## src/rtl/pipe_ctrl.sv

```systemverilog
// Pipeline hazard controller: load-use, taken branch, data-memory wait.
// Drives register enables/flushes and a sticky memory-timeout error.
module pipe_ctrl #(
  parameter int TIMEOUT = 255,
  parameter int CNT_W   = 8
) (
  input  logic        clk,
  input  logic        rst,
  input  logic [4:0]  id_rs1_addr,
  input  logic [4:0]  id_rs2_addr,
  input  logic        id_use_rs1,
  input  logic        id_use_rs2,
  input  logic        ex_mem_read,
  input  logic [4:0]  ex_rd_addr,
  input  logic        mem_branch_taken,
  input  logic        mem_access,
  input  logic        dmem_ready,
  output logic        pc_en,
  output logic        ifid_en,
  output logic        idex_en,
  output logic        exmem_en,
  output logic        ifid_flush,
  output logic        idex_flush,
  output logic        exmem_flush,
  output logic        memwb_flush,
  output logic        err,
  output logic [31:0] stall_cnt
);

  typedef enum logic [1:0] {
    RUN      = 2'd0,
    MEM_WAIT = 2'd1,
    ERR      = 2'd2
  } state_t;

  localparam logic [CNT_W-1:0] TO = CNT_W'(TIMEOUT);

  state_t           state;
  state_t           state_nxt;
  logic [CNT_W-1:0] wait_cnt;
  logic [CNT_W-1:0] wait_cnt_nxt;
  logic             mem_stall;
  logic             load_use;
  logic             rs1_hit;
  logic             rs2_hit;
  logic             freeze;
  logic             halt;

  assign mem_stall = mem_access && !dmem_ready;
  assign rs1_hit   = id_use_rs1 && (id_rs1_addr == ex_rd_addr);
  assign rs2_hit   = id_use_rs2 && (id_rs2_addr == ex_rd_addr);
  assign load_use  = ex_mem_read && (ex_rd_addr != 5'd0)
                     && (rs1_hit || rs2_hit);

  always_ff @(posedge clk or posedge rst) begin
    if (rst) begin
      state    <= RUN;
      wait_cnt <= '0;
    end else begin
      state    <= state_nxt;
      wait_cnt <= wait_cnt_nxt;
    end
  end

  // A dropped mem_access in MEM_WAIT counts as completion
  always_comb begin
    state_nxt    = state;
    wait_cnt_nxt = wait_cnt;
    freeze       = 1'b0;
    halt         = 1'b0;
    unique case (state)
      RUN: begin
        if (mem_stall) begin
          freeze       = 1'b1;
          state_nxt    = MEM_WAIT;
          wait_cnt_nxt = CNT_W'(1);
        end
      end
      MEM_WAIT: begin
        if (mem_stall) begin
          freeze       = 1'b1;
          wait_cnt_nxt = wait_cnt + CNT_W'(1);
          if (wait_cnt == TO)
            state_nxt = ERR;
        end else begin
          state_nxt    = RUN;
          wait_cnt_nxt = '0;
        end
      end
      ERR: halt = 1'b1;
      default: begin
        state_nxt    = RUN;
        wait_cnt_nxt = '0;
      end
    endcase
  end

  always_comb begin
    pc_en       = 1'b1;
    ifid_en     = 1'b1;
    idex_en     = 1'b1;
    exmem_en    = 1'b1;
    ifid_flush  = 1'b0;
    idex_flush  = 1'b0;
    exmem_flush = 1'b0;
    memwb_flush = 1'b0;
    if (rst) begin
      pc_en       = 1'b0;
      ifid_en     = 1'b0;
      idex_en     = 1'b0;
      exmem_en    = 1'b0;
      ifid_flush  = 1'b1;
      idex_flush  = 1'b1;
      exmem_flush = 1'b1;
      memwb_flush = 1'b1;
    end else if (halt) begin
      pc_en    = 1'b0;
      ifid_en  = 1'b0;
      idex_en  = 1'b0;
      exmem_en = 1'b0;
    end else if (freeze) begin
      pc_en       = 1'b0;
      ifid_en     = 1'b0;
      idex_en     = 1'b0;
      exmem_en    = 1'b0;
      memwb_flush = 1'b1;
    end else if (mem_branch_taken) begin
      ifid_flush  = 1'b1;
      idex_flush  = 1'b1;
      exmem_flush = 1'b1;
    end else if (load_use) begin
      pc_en      = 1'b0;
      ifid_en    = 1'b0;
      idex_flush = 1'b1;
    end
  end

  assign err = (state == ERR);

  always_ff @(posedge clk or posedge rst) begin
    if (rst)
      stall_cnt <= '0;
    else if (!pc_en)
      stall_cnt <= stall_cnt + 32'd1;
  end

endmodule

```

## config.mk

```make
export PLATFORM = ihp-sg13g2
export DESIGN_NAME = pipe_ctrl
export DESIGN_NICKNAME = d
export VERILOG_FILES = /design/src/rtl/pipe_ctrl.sv
export SDC_FILE = /design/constraint.sdc
export NUM_CORES = 1
export LEC_CHECK = 0
export ABC_AREA = 1
export BUFFER_PORTS_ARGS = -buffer_cell sg13g2_buf_4
export CAP_MARGIN = 25
export CORE_ASPECT_RATIO = 1.2
export CORE_MARGIN = 25
export CORE_UTILIZATION = 35
export DETAILED_ROUTE_END_ITERATION = 12
export PLACE_DENSITY_LB_ADDON = 0.08
export SLEW_MARGIN = 20
export SYNTH_ARGS = -nofsm -noshare
export SYNTH_HDL_FRONTEND = slang
export SYNTH_SLANG_ARGS = --single-unit
```

## constraint.sdc

```tcl
create_clock -name clk -period 3.86 [get_ports clk]
set_input_delay 0.965 -clock clk [delete_from_list [all_inputs] [get_ports clk]]
set_output_delay 0.965 -clock clk [all_outputs]
set_load 0.01 [all_outputs]
```

After elaboration in Yosys (flattened, before gate mapping)
Index checks and enable logic that the tools add are counted.
{ "op_classes": {"n_reduce_logical": 12, "n_addsub": 2, "muxes": 30, "n_bitwise": 1, "eq_ne": 7} }
{ "ops": {"columns": ["op", "n"], "rows": [
  ["$add 32x1->32 const B", 1],
  ["$pmux 8 s3", 1],
  ["$mux 1", 23],
  ["$mux 8", 2],
  ["$eq 5x5->1", 2],
  ["$add 8x1->8 const B", 1],
  ["$eq 8x8->1 const B", 1],
  ["$mux 2", 3],
  ["$pmux 2 s3", 1],
  ["$logic_and 1x1->1", 5],
  ["$reduce_bool 5->1", 1],
  ["$ne 3x3->1 const B", 1],
  ["$reduce_and 3->1", 1],
  ["$eq 2x1->1 const B", 1],
  ["$eq 2x2->1 const B", 1],
  ["$logic_not 2->1", 1],
  ["$ne 2x2->1 const B", 1],
  ["$reduce_and 2->1", 1],
  ["$reduce_or 2->1", 1],
  ["$logic_not 1->1", 1],
  ["$logic_or 1x1->1", 1],
  ["$not 1->1", 1]
]} }
{ "word_totals": {"out_inout_bits": 41, "input_bits": 23, "ff_bits": 42, "word_cells": 55} }

Logic depth before layout (Yosys ltp)
Gate-level depths: netlist of the first run.
{ "logic_depth": {"ltp_word": 9, "depth_mapped": 13, "depth_no_buf": 13} }

Least setup slack after synthesis of the first run
OpenSTA, ideal clock, no wires.
{ "synth_timing": {"path_type": "in2out", "from": "in rst", "to": "out pc_en", "cell_stages": 7, "t_required_ns": 2.895, "path_buffers": 2, "path_slack_ns": 0.405, "t_arrival_ns": 2.490, "path_cell_list": "inv_1 > nand2_1 > nor2_1 > nand2_1 > buf_2 > inv_1 > buf_1"} }
{ "synth_via": {"elab_chain_len": 1} }
{ "synth_lines": {"columns": ["element", "line", "rtl"], "rows": [
  ["from (decl)", "8", "input logic rst,"],
  ["$mux 1", null, null],
  ["to (decl)", "18", "output logic pc_en,"]
]} }
No other way between the ends.

Final worst setup path of the first run
{ "layout_timing": {"from": "in rst", "to": "out ifid_en"} }
{ "layout_via": {"elab_chain_len": 1} }
{ "layout_lines": {"columns": ["element", "line", "rtl"], "rows": [
  ["$mux 1", "107", "if (rst) begin"],
  ["to (decl)", "19", "output logic ifid_en,"]
]} }
No other way between the ends.

==> results of run 1 <==
-- power by group --
| part | switching [mW] | internal, mW |
|---|---|---|
| clock | 0.0978 | 0.0902 |
| combinational | 0.0648 | 0.0885 |
| sequential | 0.0335 | 0.647 |
| total | 0.196 | 0.826 |
-- state kept, by name, summed over array words and instances, names as in the netlist --
signal / count
stall_cnt: 32
wait_cnt: 8
state: 2
-- placed cells by master (no fill, tap or decap) --
cell type  synthesis  final
buf_4              0     72
inv_1             41     47
nand2_1           42     42
dfrbpq_1          42     42
nor2_1            28     28
xnor2_1           20     20
nand3_1           16     16
a21oi_1           12     12
buf_1              3      9
xor2_1             8      8
nor2b_1            6      6
nor3_1             6      6
nand4_1            6      6
nor3_2             4      4
nand2b_1           3      3
nor4_1             3      3
nand2_2            3      3
nor2_2             2      2
o21ai_1            2      2
and3_1             2      2
nand3b_1           1      1
inv_2              1      1
nor2b_2            1      1
a22oi_1            1      1
a21o_1             1      1
and2_1             1      1
a221oi_1           1      1
-- worst max-delay path, stage by stage --
cell and delay (ns):
buf_4 0.06, inv_1 0.12, nand2_1 0.11, nor2_1 0.13
nand2_1 0.22, inv_1 0.08, buf_1 0.18, buf_4 0.15
-- how the worst max path moves through the flow --
stage               start  endpoint  slack, ns  depth (start not counted)
CTS                   rst   ifid_en       0.87                          8
finish                rst   ifid_en       0.89                          8
detailed placement    rst   ifid_en       0.88                          8
global route          rst     pc_en       0.73                          8
floorplan             rst     pc_en       0.40                          7
global placement      rst   ifid_en       0.92                          8
-- logic make-up after synthesis --
| family | synth area share (%) |
|---|---|
| flops | 51.9 |
| simple gates | 26.9 |
| buf+inv | 6.82 |
| xor+xnor | 10.2 |
| compound gates | 4.16 |
-- synth_stat cells --
library cell / instances / area share (%)
dfrbpq_1: 42 / 52
nand2_1: 42 / 7.7
inv_1: 41 / 5.6
nor2_1: 28 / 5.1
xnor2_1: 20 / 7.3
nand3_1: 16 / 3.7
a21oi_1: 12 / 2.7
xor2_1: 8 / 2.9
nand4_1: 6 / 1.6
nor2b_1: 6 / 1.4
nor3_1: 6 / 1.4
nor3_2: 4 / 1.6
buf_1: 3 / 0.55
nand2_2: 3 / 0.82
nand2b_1: 3 / 0.69
nor4_1: 3 / 0.82
and3_1: 2 / 0.64
buf_2: 2 / 0.46
nor2_2: 2 / 0.55
o21ai_1: 2 / 0.46
a21o_1: 1 / 0.32
a221oi_1: 1 / 0.37
a22oi_1: 1 / 0.27
and2_1: 1 / 0.23
inv_2: 1 / 0.18
nand3b_1: 1 / 0.32
nor2b_2: 1 / 0.32
-- layout make-up --
class | instances | area share (%)
flip-flops and latches | 42 | 40.6
inverters | 42 | 4.55
repair buffers | 72 | 19.3
clock buffers | 9 | 2.58
multi-input cells | 169 | 32.3
clock inverters | 6 | 0.644
-- through the flow --
stage                     hold WS, ns  area (sq um)
after detailed placement        0.289          4910
after CTS                       0.301          5070
after floorplan                 0.268          3970
after global routing            0.320          5070
after global placement          0.284          4910
final                           0.296          5070
-- layer usage --
metal   global-route usage, %  part of all wire [%]  vias up
Metal1                      -                     -     1004
Metal2                   12.0                    59      736
Metal3                   6.58                    41       10
Metal4                      0                  0.50        0
Metal5                      0                     0        -
==> metrics.txt, run 1 <==
Std-Cell Rows=30; Worst slew margin=87.5%; largest net degree at the start of global routing=9; DRT antenna net count=0; hold_buf cts=0; hold path depth=2; share of cells above drive strength 1=24.4%; Setup violations, final=0; filler instances=692; LEAKAGE=388 nW; drt wl/cell=22.4 um; placed wire-length estimate=6310 um; Avg Inst Size Synth=15.4 sq um; CTS tree=built; register area=2060 sq um; DIE AREA=24,500 sq um; Metal3 Wirelength=3120 um; worst r2r src=stall_cnt[3]; number of global-route vias before repair=1,886; I/O Pins=64; Via density=5.15; CP Class=in2out; H-tree depth=3; synthesized area=3970 sq um; f_max=336 MHz; synth warn=1; post-cts gate resize count=0; pre-CTS WS=0.882 ns; final worst path period share=77.0%; Total Wirelength=7620 um; Worst VDD drop=1.70 mV; area occupied by multi-input gates=1640 sq um; Reg2Reg Depth=8; DR vias=1,750; IO Port Bufs=63; DIE WIDTH=147 um; actual slew at the worst max-slew pin=0.312 ns; GRT Overall Usage=4.50%; antenna violations before repair=0; Yosys reg bits=42; total congestion overflow=0; Worst Hold End=wait_cnt[4]; PnR worst setup slack=0.888 ns; Tmin final=2.97 ns; Final Max Slew Viols=0; Worst Setup Start Kind=input port; sequential element share of the synthesized area=51.9%; post-CTS setup buffers=0; Util after Layout=46.3%; synthesis-to-layout area growth=27.8%; Clock Tree Buf Depth=2; critical path peak fanout=8; nets@finish=359; HP Class=reg2reg; Arr. time, crit path=2.01 ns; DRC errors left=0; Pre-antenna DRT Iters=4; syn_nets=281; count of routing violations after the opening detailed-route iteration=104; n_diodes=0; setup TNS=0 ns; clock root buffer=buf_4; Die H=167 um; post-synthesis cell type count=27; first-pass GRT wire length=12,200 um; Final GP Congestion=0.501; Worst-Skew Late Latency=0.23 ns; Hold Violations, Final=0; Post-Synthesis Cells=258; PD cells=202 nW/um^2; pins over their fanout limit=0; num tapcells=0; Worst-path clk slew=0.04 ns; Hold Startpoint=wait_cnt[4]; wl on Metal2=4460 um; Worst R2R End=stall_cnt[30]; Metal4 WL=38 um; CORE AREA=10,900 sq um; Num Clock Sinks=42; Initial Util=36.3%; flop2flop setup slack=2.24 ns; RSZ-0062 raised after global routing=no; outcome=completed; cts bufs inserted=9; Worst Path Required=2.89 ns; Design Power=1.02 mW; max-cap violations=0; Layout Skew=0.00367 ns; Cells after DPL=325; post-route non-filler standard cell count=340; CP endpoint kind=primary output
Power figures use the tool's default switching activity.
==> run 2: changes to the inputs <==
Clock period 3.86 ns to 2.75 ns, I/O delays scaled along.
==> run 2 against run 1 <==
Effect of this change:
- core utilization is essentially flat
- sequential share of layout area barely moved
- combinational power rose by 41%
- largest power group unchanged
- cell count is the same
- sequential cell count did not move
- non-clock buffer count unchanged
- power is 41% higher
- critical path depth decreased by 1
- die area unchanged
- sequential power is 40% higher
- count of clock-buffer cells in the layout stayed put
- clock power rose by 42%
- largest cell class unchanged
==> metrics.txt, run 2 (synthesis results as in run 1) <==
CP endpoint kind=primary output; slowest cell on the critical path=nor4_1; Num Clock Sinks=42; RSZ-0062 raised after global routing=no; Initial Util=36.3%; Metal4 WL=51 um; count of routing violations after the opening detailed-route iteration=96; n_diodes=0; I/O Pins=64; CP Class=in2out; outcome=completed; Seq pwr share=66.4%; Worst-Skew Late Latency=0.23 ns; Metal2 Usage GRT=12.7%; setup TNS=0 ns; register area=2060 sq um; Clock Tree Buf Depth=2; GR Util Metal4=0%; DRT antenna net count=0; Pre-antenna DRT Iters=4; Arr. time, crit path=1.49 ns; drt wl/cell=22.9 um; nets@finish=359; cts bufs inserted=9; Worst VDD drop=2.37 mV; final worst path period share=79.1%; Worst Path Required=2.06 ns; Metal3 Wirelength=3180 um; Total Wirelength=7780 um; total congestion overflow=0; CTS tree=built; crit-path leading delay family=buffers and inverters; Buffers & Inverters on Critical Path=3; Final Max Slew Viols=0; Setup violations, final=0; Worst path max stage delay=0.17 ns; number of global-route vias before repair=1,884; f_max=460 MHz; share of cells above drive strength 1=24.7%; Pint=1.16 mW; DIE AREA=24,500 sq um; CP dominant cell by count=buf_4; Metal3 usage=6.71%; grt peak-use layer=Metal2; max-cap violations=0; actual slew at the worst max-slew pin=0.287 ns; DRC errors left=0; Worst slew margin=88.6%; combinational power share=15.0%; largest register by flop count=stall_cnt; synthesis-to-layout area growth=27.9%; GRT Overall Usage=4.69%; pins over their fanout limit=0; DIE WIDTH=147 um; Largest regs=stall_cnt x32, wait_cnt x8, state x2; antenna violations before repair=0; Clock power frac=18.6%; Die H=167 um; critical path peak fanout=5; area occupied by multi-input gates=1640 sq um; post-cts gate resize count=0; first-pass GRT wire length=12,600 um; filler instances=693; Tmin final=2.18 ns; post-CTS setup buffers=0; LEAKAGE=389 nW; most common cell after layout, fill and taps aside=buf_4; PD cells=283 nW/um^2; Layout Skew=0.00271 ns; Hold Violations, Final=0; placed wire-length estimate=6420 um; DR vias=1,745; Final GP Congestion=0.500; flop2flop setup slack=1.13 ns; Worst Setup Start Kind=input port; Util after Layout=46.4%; IO Port Bufs=63; Sw Pwr=0.277 mW; hold_buf cts=0; largest net degree at the start of global routing=9; clock root buffer=buf_4; most frequent cells in the layout=buf_4 (72), inv_1 (46), nand2_1 (42), dfrbpq_1 (42), nor2_1 (28); H-tree depth=3; CORE AREA=10,900 sq um; num tapcells=0; HP Class=reg2reg; Via density=5.13; crit-path cells=buf_4 -> nor4_1 -> a21oi_1 -> nand3_1 -> nand2_1 -> inv_1 -> buf_4; Worst-path clk slew=0.04 ns; Sw Share=19.3%; max reg flops=32; wl on Metal2=4550 um; Std-Cell Rows=30
run 2: cell types whose count changed in the layout (fill, tap and decap cells not counted):
cell   delta
inv_1     -1
inv_2     +1
run 2: per-stage QoR:
step / hold WS, ns / cells / power [mW] / setup slack, ns / area [sq um]
after global routing: 0.318 / 340 / 1.51 / 0.396 / 5070
after CTS: 0.303 / 340 / 1.46 / 0.536 / 5070
after floorplan: 0.268 / 258 / 1.06 / 0.235 / 3970
final: 0.297 / 340 / 1.44 / 0.574 / 5070
after global placement: 0.287 / 325 / 1.19 / 0.574 / 4910
after detailed placement: 0.290 / 325 / 1.19 / 0.533 / 4910
run 2: path summary, 6_finish.rpt:
kind / start / to / cells past startpoint
worst max-delay path: ex_rd_addr[1] / ifid_en / 7
worst min-delay path: stall_cnt[7] / stall_cnt[7] / 1
worst max register to register: stall_cnt[0] / stall_cnt[21] / 10
worst min register to register: stall_cnt[7] / stall_cnt[7] / 1
max in group asynchronous: rst / stall_cnt[26] / 5
min in group asynchronous: rst / wait_cnt[3] / 2
run 2: cell type report:
| class | instances | share of cell area [%] |
|---|---|---|
| multi-input combinational | 169 | 32.3 |
| timing repair buffer | 72 | 19.3 |
| sequential | 42 | 40.6 |
| clock buffer | 9 | 2.58 |
| clock inverter | 6 | 0.644 |
| inverter | 42 | 4.58 |
run 2: per-layer routing:
metal	part of all wire (%)	up-vias
Metal2	59	725
Metal5	0	-
Metal4	0.66	0
Metal3	41	16
Metal1	-	1004
run 2: power groups by stage:
stage	clock network (mW)	registers (mW)	logic, mW
5_1_grt	0.303	0.961	0.244
4_1_cts	0.279	0.955	0.224
2_1_floorplan	0	0.968	0.0905
3_3_place_gp	0	0.965	0.223
6_report	0.267	0.953	0.215
3_5_place_dp	0	0.966	0.223
